==> src/rtl/demux_pack_n_if.sv <==
// demux_pack_n_if: bus between a word producer / frame consumer and demux_pack_n.
//   In, InValid, InReady, Select    : word write channel (Select = slot index)
//   ConcatanatedOutputs, OutValid,
//   OutReady                        : packed frame channel, slot k at [k*W +: W]
//   SlotFull, WriteStrobe, SelError : status
// Modports: slave = the packer, master = the side driving it.
interface demux_pack_n_if #(
    parameter int WidthOfInputs  = 8,
    parameter int NumberOfInputs = 4
);
    localparam int SelW = (NumberOfInputs > 1) ? $clog2(NumberOfInputs) : 1;

    logic [WidthOfInputs-1:0]                In;
    logic                                    InValid;
    logic                                    InReady;
    logic [SelW-1:0]                         Select;
    logic [NumberOfInputs*WidthOfInputs-1:0] ConcatanatedOutputs;
    logic                                    OutValid;
    logic                                    OutReady;
    logic [NumberOfInputs-1:0]               SlotFull;
    logic [NumberOfInputs-1:0]               WriteStrobe;
    logic                                    SelError;

    modport slave (
        input  In, InValid, Select, OutReady,
        output InReady, ConcatanatedOutputs, OutValid, SlotFull, WriteStrobe, SelError
    );

    modport master (
        output In, InValid, Select, OutReady,
        input  InReady, ConcatanatedOutputs, OutValid, SlotFull, WriteStrobe, SelError
    );
endinterface

==> src/rtl/demux_pack_n.sv <==
// demux_pack_n: registered 1-to-N demultiplexer/packer. Each accepted word is
// steered into slot Select of an N-slot frame; once every slot has been
// written the frame is offered on ConcatanatedOutputs with OutValid/OutReady.
// Ports:
//   Clock   : rising-edge clock
//   Reset_n : synchronous active-low reset
//   bus     : demux_pack_n_if.slave (write channel, frame channel, status)
// Build option: DEMUX_PACK_AUTOINC_EN replaces Select with an internal
// wrapping write pointer and ties SelError low.
module demux_pack_n #(
    parameter int WidthOfInputs  = 8,
    parameter int NumberOfInputs = 4
) (
    input  logic           Clock,
    input  logic           Reset_n,
    demux_pack_n_if.slave  bus
);
    localparam int SelW = (NumberOfInputs > 1) ? $clog2(NumberOfInputs) : 1;
    localparam int FW   = NumberOfInputs * WidthOfInputs;

    typedef enum logic {
        FILL  = 1'b0,
        DRAIN = 1'b1
    } state_t;

    state_t                    state_q, state_d;
    logic [FW-1:0]             frame_q, frame_d;
    logic [NumberOfInputs-1:0] full_q, full_d;
    logic [NumberOfInputs-1:0] strobe_q;
    logic [NumberOfInputs-1:0] hit;
    logic                      sel_err_q, sel_err_d;
    logic                      in_ready, drain, accept, wr_ok;
    logic [SelW-1:0]           idx;

`ifdef DEMUX_PACK_AUTOINC_EN
    logic [SelW-1:0] ptr_q;
    logic            unused_select;

    assign unused_select = ^bus.Select;

    // A write landing in the drain cycle starts the new frame at slot 0.
    assign idx = drain ? '0 : ptr_q;

    always_ff @(posedge Clock) begin
        if (!Reset_n) begin
            ptr_q <= '0;
        end else if (drain) begin
            ptr_q <= accept ? SelW'(1) : '0;
        end else if (accept) begin
            ptr_q <= (ptr_q == SelW'(NumberOfInputs - 1)) ? '0 : ptr_q + SelW'(1);
        end
    end
`else
    assign idx = bus.Select;
`endif

    always_comb begin
        in_ready = (state_q == FILL) || bus.OutReady;
        drain    = (state_q == DRAIN) && bus.OutReady;
        accept   = bus.InValid && in_ready;

        // One-hot decode; an out-of-range index matches no slot.
        hit = '0;
        for (int unsigned k = 0; k < NumberOfInputs; k++) begin
            if (accept && (idx == SelW'(k))) begin
                hit[k] = 1'b1;
            end
        end
        wr_ok = |hit;

        full_d  = (drain ? '0 : full_q) | hit;
        frame_d = frame_q;
        for (int unsigned k = 0; k < NumberOfInputs; k++) begin
            if (hit[k]) begin
                frame_d[k*WidthOfInputs +: WidthOfInputs] = bus.In;
            end
        end

`ifdef DEMUX_PACK_AUTOINC_EN
        sel_err_d = 1'b0;
`else
        sel_err_d = sel_err_q || (accept && !wr_ok);
`endif

        // Complete frame (including one finished by this cycle's write) means DRAIN.
        state_d = (&full_d) ? DRAIN : FILL;
    end

    always_ff @(posedge Clock) begin
        if (!Reset_n) begin
            state_q   <= FILL;
            frame_q   <= '0;
            full_q    <= '0;
            strobe_q  <= '0;
            sel_err_q <= 1'b0;
        end else begin
            state_q   <= state_d;
            frame_q   <= frame_d;
            full_q    <= full_d;
            strobe_q  <= hit;
            sel_err_q <= sel_err_d;
        end
    end

    assign bus.InReady             = in_ready;
    assign bus.ConcatanatedOutputs = frame_q;
    assign bus.OutValid            = (state_q == DRAIN);
    assign bus.SlotFull            = full_q;
    assign bus.WriteStrobe         = strobe_q;
    assign bus.SelError            = sel_err_q;
endmodule

==> src/flat_wrapper.sv <==
// flat-port wrapper written by rule: the top's interface ports become plain ports
module demux_pack_n_flat 
#(
    parameter int WidthOfInputs  = 8,
    parameter int NumberOfInputs = 4
)
  (Clock, Reset_n, bus_In, bus_InValid, bus_Select, bus_OutReady, bus_InReady, bus_ConcatanatedOutputs, bus_OutValid, bus_SlotFull, bus_WriteStrobe, bus_SelError);
  demux_pack_n_if #(.WidthOfInputs(WidthOfInputs), .NumberOfInputs(NumberOfInputs)) bus_i ();
  input  logic Clock;
  input  logic Reset_n;
  input wire logic [$bits(bus_i.In)-1:0] bus_In;
  input wire logic [$bits(bus_i.InValid)-1:0] bus_InValid;
  input wire logic [$bits(bus_i.Select)-1:0] bus_Select;
  input wire logic [$bits(bus_i.OutReady)-1:0] bus_OutReady;
  output wire logic [$bits(bus_i.InReady)-1:0] bus_InReady;
  output wire logic [$bits(bus_i.ConcatanatedOutputs)-1:0] bus_ConcatanatedOutputs;
  output wire logic [$bits(bus_i.OutValid)-1:0] bus_OutValid;
  output wire logic [$bits(bus_i.SlotFull)-1:0] bus_SlotFull;
  output wire logic [$bits(bus_i.WriteStrobe)-1:0] bus_WriteStrobe;
  output wire logic [$bits(bus_i.SelError)-1:0] bus_SelError;
  assign bus_i.In = bus_In;
  assign bus_i.InValid = bus_InValid;
  assign bus_i.Select = bus_Select;
  assign bus_i.OutReady = bus_OutReady;
  assign bus_InReady = bus_i.InReady;
  assign bus_ConcatanatedOutputs = bus_i.ConcatanatedOutputs;
  assign bus_OutValid = bus_i.OutValid;
  assign bus_SlotFull = bus_i.SlotFull;
  assign bus_WriteStrobe = bus_i.WriteStrobe;
  assign bus_SelError = bus_i.SelError;
  demux_pack_n #(.WidthOfInputs(WidthOfInputs), .NumberOfInputs(NumberOfInputs)) u_core (.Clock(Clock), .Reset_n(Reset_n), .bus(bus_i));
endmodule
==> config.mk <==
export PLATFORM = ihp-sg13g2
export DESIGN_NAME = demux_pack_n_flat
export DESIGN_NICKNAME = d
export VERILOG_FILES = /design/src/rtl/demux_pack_n_if.sv /design/src/rtl/demux_pack_n.sv /design/src/flat_wrapper.sv
export SDC_FILE = /design/constraint.sdc
export NUM_CORES = 1
export LEC_CHECK = 0
export ABC_AREA = 1
export ABC_CLOCK_PERIOD_IN_PS = 1100
export BUFFER_PORTS_ARGS = -buffer_cell sg13g2_buf_2
export CORE_UTILIZATION = 30
export CTS_CLUSTER_DIAMETER = 120
export DETAILED_ROUTE_END_ITERATION = 12
export PLACE_DENSITY_LB_ADDON = 0.25
export SLEW_MARGIN = 30
export SYNTH_ARGS = -nofsm -noshare
export SYNTH_HDL_FRONTEND = slang
export SYNTH_SLANG_ARGS = --single-unit
==> constraint.sdc <==
create_clock -name Clock -period 1.1 [get_ports Clock]
set_clock_uncertainty 0.2 [all_clocks]
set_input_delay 0.22 -clock Clock [delete_from_list [all_inputs] [get_ports Clock]]
set_output_delay 0.22 -clock Clock [all_outputs]
set_load 0.05 [all_outputs]
==> results.cfg, run 1 <==
[run_status]
outcome = finished clean

[sta]
drv_fanout = 0
max-slew-margin-rel = 0.946
setup_viol_count_final = 0
final.setup.worst_slack_ns = 0.0529
drv_slew = 0
min_period_ns = 1.05
max_freq_mhz = 955
fin_setup_tns_ns = 0
period_share = 0.952
tightest_slew_ns = 0.135
final_hold_viol_count = 0
rsz0062_at_grt = true

[die]
pin_count = 57
taps = 0
die_y_um = 138
die_area_um2 = 18900
initial_core_util = 0.314
die_x_um = 138
rows = 26
core_um2 = 10000

[run]
maxCapViolCount = 0

[place]
dpl.cell_count = 291
pre_cts_ws_ns = -0.0753
dpl_cell_area_um2 = 4210
portBuffers = 55
gp_congestion = 0.490
dp_hpwl_mm = 5.16

[cells_and_area]
layout-drive-gt1-share = 0.299
area_growth_pct = 42.5
final_cell_area_um2 = 4500
final_util = 0.448
register_area_um2 = 2010
finalNonFillerCells = 314
fillers = 636
antenna_cells = 0
nets = 323
multi_input_area_um2 = 929

[global_route]
grt_max_degree = 9
grt_pass1_vias = 1537
antenna_found_initial = 0
grt_overflow = 0
track_usage = 0.0486
grt_pass1_wl_mm = 9.91

[pwr]
cellLeakagePower_nw = 367
vdd_drop_max_uv = 5400
switching_share = 0.195
p_int_w = 0.00253
power_density_nw_per_um2 = 699
clockPowerShare = 0.214
p_seq_frac = 0.673
combPwrFrac = 0.113
switchingPower_w = 0.000614

[worst_hold_path]
hp-class = in -> reg

[synth]
yosysUniqueCellTypes = 18
synth_top_cells_by_area = dfrbpq_1 (64%), nor2_1 (8.3%), a21oi_1 (5.5%)
synth-seq-cells = 41
syn-cell-area_um2 = 3160
synth.top_cell.area_share = 0.636
synth_flop_cell = dfrbpq_1
ys_warn_count = 1
synth_cells = 181
ys_seq_area_frac = 0.636
avgSynthCellArea_um2 = 17.4
yosysTopAreaCell = dfrbpq_1

[setup_path]
path_delay_family = flip-flops
critPathKind = reg -> reg
critPathMaxFanout = 6
slowest_stage = dfrbpq_2
cp_data_arrival_time_ns = 0.96
endpoint_kind = flip-flop
crit_chain = nand2_2, nand4_1, buf_4, buf_8, o21ai_1, a21oi_2
crit_buf_inv = 2
max_stage_delay_ns = 0.21
critPathRequiredTime_ns = 1.01
cp-start-kind = flip-flop

[clocking]
clk_path_buf_depth = 2
clock_latency_ns = 0.23
clk_pin_slew_ns = 0.05
cts_root_buf = buf_4
htree_levels = 3
cts_tree = done
clock-sinks = 41
cts_buffers = 9

[detailed_routing]
first_pass_iters = 4
viasPerCell = 4.57
avgRoutedWirePerCell_um = 20.7
ant_nets = 0
num_vias = 1434
drtIter0Drc = 68
wl_mm = 6.51
drc = 0
-- power by group through the flow --
stage / logic [W] / registers (W) / clock network (W)
floorplan: 0.000114 / 0.00225 / 0
global placement: 0.000346 / 0.00214 / 0
detailed placement: 0.000348 / 0.00214 / 0
CTS: 0.000352 / 0.00212 / 0.000698
global route: 0.000387 / 0.00212 / 0.000759
finish: 0.000357 / 0.00212 / 0.000672
-- worst paths after layout --
| check | start | to | slack, ns | cells after the start |
|---|---|---|---|---|
| worst max-delay path | u_core.bus.OutValid | u_core.bus.ConcatanatedOutputs[30] | 0.05 | 6 |
| worst min register to register | u_core.bus.ConcatanatedOutputs[21] | u_core.bus.ConcatanatedOutputs[21] | 0.09 | 2 |
| worst min-delay path | bus_In[3] | u_core.bus.ConcatanatedOutputs[3] | 0.007 | 3 |
| worst max register to register | u_core.bus.OutValid | u_core.bus.ConcatanatedOutputs[30] | 0.05 | 6 |
-- what timing repair did --
action,in CTS,in global routing
pin swaps,0,3
endpoints found under the hold margin,1,2
endpoints found under the setup margin,1,18
setup buffers,1,4
cloned,0,0
hold buffers,1,2
gates resized for setup,2,4
-- final cells by class --
cell class | instances | area share
Tie cell | 42 | 0.0678
Clock buffer | 9 | 0.0290
Clock inverter | 7 | 0.00847
Sequential cell | 41 | 0.447
Timing Repair Buffer | 88 | 0.209
Multi-Input combinational cell | 104 | 0.207
Inverter | 23 | 0.0323
-- registers in the layout (all words and copies together), names as in the netlist --
signal / flops
u_core.bus.ConcatanatedOutputs: 32
u_core.bus.OutValid: 1
u_core.bus.SlotFull: 4
u_core.bus.WriteStrobe: 4
-- metal layers --
layer   track usage  wire, µm  up-vias
Metal1            -         -      829
Metal2        0.118      3340      599
Metal5            0         0        -
Metal4            0        49        0
Metal3       0.0809      3130        6
-- layout by cell type (no fill, tap or decap) --
master,n
buf_1,18
inv_4,3
nand2_2,1
nor2_1,36
dfrbpq_2,1
tiehi,41
a21oi_1,10
inv_1,25
dfrbpq_1,40
o21ai_1,16
nand3_1,3
nand4_1,2
buf_4,13
buf_8,9
buf_2,54
inv_2,2
nor3_1,16
a21oi_2,11
nor2b_1,1
nand2_1,8
dlygate4sd3_1,3
tielo,1
-- synthesized netlist by cell type, types with 2 or more instances --
master,count
a21oi_1,19
a21oi_2,2
buf_1,4
buf_2,2
buf_4,5
dfrbpq_1,41
inv_1,18
inv_2,4
nand2_1,9
nand3_1,3
nand4_1,2
nor2_1,36
nor3_1,16
o21ai_1,16
-- tightest hold or removal path, cell delays in order --
cell	delay, ns
buf_2	0.08
nor2_1	0.06
nor3_1	0.04
-- logic make-up (layout without fill, tap and decap cells) --
| family | count (synthesis) | after routing | synth area share |
|---|---|---|---|
| AOI/OAI and AO/OA | 37 | 37 | 0.110 |
| buffers and inverters | 34 | 127 | 0.0816 |
| DFF | 41 | 41 | 0.636 |
| other | 2 | 42 | 0.00460 |
| and+or+nand+nor | 67 | 67 | 0.168 |
-- stage by stage --
step / power (W) / hold WS [ns]
2_1_floorplan: 0.00236 / 0.143
3_3_place_gp: 0.00249 / 0.0783
3_5_place_dp: 0.00249 / 0.0787
4_1_cts: 0.00317 / 0.00325
5_1_grt: 0.00326 / 0.00288
6_report: 0.00315 / 0.00737
No activity file was read; power rests on OpenSTA's default activity.
==> run 2, diff against run 1 <==
Settings changed: BUFFER_PORTS_ARGS -buffer_cell sg13g2_buf_2 to default, DONT_BUFFER_PORTS from default to 1, HOLD_SLACK_MARGIN from default to 0.02.
==> results.cfg, run 2 (synthesized netlist as in run 1, its figures left out) <==
[run_status]
outcome = finished clean

[cells_and_area]
area_growth_pct = 33.0
final_common_cell = tiehi
nets = 288
antenna_cells = 0
largest_register_ffs = 32
fillers = 647
mostFrequentLayoutCells = tiehi (41), dfrbpq_1 (40), nor2_1 (34)
final_cell_area_um2 = 4200
layout-drive-gt1-share = 0.211

[setup_path]
rr_startpoint = u_core.bus.OutValid
cp-start-kind = flip-flop
reg2reg_to = u_core.bus.ConcatanatedOutputs[29]
crit_end = bus_SlotFull[1]
cp_num_cells = 1
startpoint = u_core.bus.SlotFull[1]
critPathRequiredTime_ns = 0.68
crit_chain = buf_1
max_stage_delay_ns = 0.21
rrSetupSlack_ns = 0.06
cp_data_arrival_time_ns = 0.63
critPathKind = reg -> out
endpoint_kind = output port
crit_buf_inv = 1
critPathMaxFanout = 2
slowest_stage = buf_1
reg2reg_depth = 6
path_delay_family = buffers and inverters

[sta]
rsz0062_at_grt = true
period_share = 0.954
tightest_slew_ns = 0.257
max-slew-margin-rel = 0.898
final_hold_viol_count = 0
min_period_ns = 1.05
setup_viol_count_final = 0
drv_fanout = 0
hold_slack_ns = 0.0247
max_freq_mhz = 953
drv_slew = 0

[die]
taps = 0
die_area_um2 = 18900
die_x_um = 138
die_y_um = 138
core_um2 = 10000
rows = 26
initial_core_util = 0.314
pin_count = 57

[place]
dp_hpwl_mm = 4.84
dpl_cell_area_um2 = 3760
gp_congestion = 0.492
portBuffers = 0

[detailed_routing]
num_vias = 1371
drtIter0Drc = 98
drc = 0
viasPerCell = 4.91
ant_nets = 0
first_pass_iters = 4
wl_mm = 6.46
avgRoutedWirePerCell_um = 23.1

[clocking]
clk_pin_slew_ns = 0.04
clock-sinks = 41
cts_buffers = 9
cts_tree = done
clk_path_buf_depth = 2
htree_levels = 3
cts_root_buf = buf_4
clock_latency_ns = 0.23

[global_route]
grt_pass1_wl_mm = 9.78
grt_overflow = 0
track_usage = 0.0487
grt_pass1_vias = 1413
antenna_found_initial = 0
grt_max_degree = 17

[run]
maxCapViolCount = 0

[pwr]
power_density_nw_per_um2 = 742
vdd_drop_max_uv = 5760
cellLeakagePower_nw = 382

[worst_hold_path]
hp-class = in -> reg
==> run 2: metal layers <==
layer	up-vias	routed length, µm	GRT usage	part of all wire
Metal1	766	-	-	-
Metal4	0	32	0	0.0050
Metal5	-	0	0	0
Metal2	596	3230	0.116	0.50
Metal3	9	3190	0.0828	0.49
==> run 2: how the worst min path moves through the flow <==
stage                                  startpoint                            endpoint  slack [ns]  cells after the start
5_1_grt                                   Reset_n           u_core.bus.WriteStrobe[2]        0.02                      3
3_3_place_gp   u_core.bus.ConcatanatedOutputs[25]  u_core.bus.ConcatanatedOutputs[25]        0.09                      2
2_1_floorplan                           bus_In[2]  u_core.bus.ConcatanatedOutputs[10]        0.14                      2
4_1_cts                             bus_Select[0]           u_core.bus.WriteStrobe[1]       0.004                      3
3_5_place_dp   u_core.bus.ConcatanatedOutputs[24]  u_core.bus.ConcatanatedOutputs[24]        0.09                      2
6_report                            bus_Select[1]  u_core.bus.ConcatanatedOutputs[23]        0.02                      3
==> run 2: through the flow <==
stage          TNS, ns  power (W)  instances   util  worst slack [ns]
2_1_floorplan   -0.966    0.00236        221      -           -0.0521
3_3_place_gp         0    0.00242        248  0.374            0.0113
3_5_place_dp   -0.0287    0.00242        248  0.374          -0.00973
4_1_cts              0    0.00313        274  0.408           0.00755
5_1_grt        -0.0188    0.00324        279  0.418           -0.0131
6_report             0    0.00312        279  0.418            0.0509
==> run 2: where the power goes <==
group / switching [W] / internal [W]
sequential: 0.0000799 / 0.00210
clock: 0.000356 / 0.000320
combinational: 0.000171 / 0.0000934
==> run 2: cell type report <==
cell class / instances / area [µm²] / area share
clock buffers: 9 / 131 / 0.0311
inverters: 23 / 149 / 0.0354
clock inverters: 7 / 38.1 / 0.00908
flip-flops and latches: 41 / 2010 / 0.479
tie cells: 42 / 305 / 0.0726
multi-input cells: 104 / 943 / 0.225
repair buffers: 53 / 622 / 0.148
==> run 2: what timing repair did <==
action / CTS / global route
pin swaps: 1 / 5
endpoints found under the hold margin: 38 / 2
gates resized for setup: 2 / 12
endpoints found under the setup margin: 2 / 29
setup buffers: 0 / 2
hold buffers: 10 / 1
==> run 3, diff against run 2 <==
Settings changed: MAX_ROUTING_LAYER from default to Metal4.
==> results.cfg, run 3 (synthesized netlist as in run 1, its figures left out) <==
[setup_path]
max_stage_delay_ns = 0.21
rr_startpoint = u_core.bus.OutValid
critPathMaxFanout = 2
startpoint = u_core.bus.SlotFull[1]
path_delay_family = buffers and inverters
endpoint_kind = output port
critPathKind = reg -> out
slowest_stage = buf_1
cp-start-kind = flip-flop
critPathRequiredTime_ns = 0.68
crit_chain = buf_1
crit_buf_inv = 1
cp_data_arrival_time_ns = 0.63

[pwr]
power_density_nw_per_um2 = 742
cellLeakagePower_nw = 382
vdd_drop_max_uv = 5760

[cells_and_area]
mostFrequentLayoutCells = tiehi (41), dfrbpq_1 (40), nor2_1 (34)
layout-drive-gt1-share = 0.211
final_common_cell = tiehi
final_util = 0.418
antenna_cells = 0
largest_register_ffs = 32
area_growth_pct = 33.0
nets = 288
fillers = 647

[place]
pre_cts_ws_ns = -0.00973
portBuffers = 0
dp_hpwl_mm = 4.84
gp_congestion = 0.608

[die]
rows = 26
die_y_um = 138
initial_core_util = 0.314
core_um2 = 10000
pin_count = 57
taps = 0
die_x_um = 138
die_area_um2 = 18900

[detailed_routing]
avgRoutedWirePerCell_um = 23.2
viasPerCell = 4.92
wl_metal2_mm = 3.17
drtIter0Drc = 80
num_vias = 1374
first_pass_iters = 4
wl_metal3_mm = 3.22
drc = 0
dr.max_layer_used = Metal4
ant_nets = 0
dr_wl_metal4_um = 80
wl_mm = 6.47

[global_route]
grt_max_degree = 17
track_usage = 0.0681
grt_pass1_vias = 1422
antenna_found_initial = 0
grt_pass1_wl_mm = 9.83
grt_overflow = 0

[clocking]
cts_buffers = 9
clock_latency_ns = 0.23
clk_pin_slew_ns = 0.04
htree_levels = 3
cts_tree = done
clk_path_buf_depth = 2
clock-sinks = 41
cts_root_buf = buf_4

[sta]
final.setup.worst_slack_ns = 0.0529
setup_viol_count_final = 0
final_hold_viol_count = 0
tightest_slew_ns = 0.258
drv_fanout = 0
max_freq_mhz = 955
min_period_ns = 1.05
max-slew-margin-rel = 0.897
rsz0062_at_grt = true
period_share = 0.952
drv_slew = 0

[worst_hold_path]
hp-class = in -> reg
hp-start = bus_Select[1]

[run_status]
outcome = finished clean

[run]
maxCapViolCount = 0
## run 3: cell counts in the layout (fill, tap and decap cells not counted)
Identical to the previous run, type by type.
## run 3: worst paths after layout
check | to | slack (ns) | cells past startpoint
worst min-delay path | u_core.bus.ConcatanatedOutputs[23] | 0.03 | 3
worst min register to register | u_core.bus.ConcatanatedOutputs[28] | 0.10 | 2
worst max-delay path | bus_SlotFull[1] | 0.05 | 1
worst max register to register | u_core.bus.ConcatanatedOutputs[29] | 0.06 | 6
## run 3: repair_timing
action                                 4_1_cts  5_1_grt
hold buffers                                10        1
pin swaps                                    1        5
setup buffers                                0        2
setup endpoints to repair                    2       29
resized for setup                            2       12
endpoints found under the hold margin       38        2
## run 3: per-stage QoR
stage	cell area, µm²	cells	hold slack, ns	total power [W]	TNS (ns)
2_1_floorplan	3540	221	0.143	0.00236	-0.966
3_3_place_gp	3760	248	0.0878	0.00242	0
3_5_place_dp	3760	248	0.0898	0.00242	-0.0287
4_1_cts	4100	274	0.00431	0.00313	0
5_1_grt	4200	279	0.0228	0.00324	-0.0187
6_report	4200	279	0.0267	0.00312	0
## run 3: cell type report
| type | instances | area [µm²] | share of cell area |
|---|---|---|---|
| inverter | 23 | 149 | 0.0354 |
| timing repair buffer | 53 | 622 | 0.148 |
| clock buffer | 9 | 131 | 0.0311 |
| sequential | 41 | 2010 | 0.479 |
| tie | 42 | 305 | 0.0726 |
| multi-input combinational | 104 | 943 | 0.225 |
| clock inverter | 7 | 38.1 | 0.00908 |
## run 3: where the power goes
group	switching [W]	internal, W
clock	0.000355	0.000320
sequential	0.0000798	0.00210
combinational	0.000172	0.0000934
## run 3: routing by layer
metal   GRT usage  up-vias
Metal2      0.117      598
Metal5          -        -
Metal1          -      765
Metal3     0.0829       11
Metal4          0        0
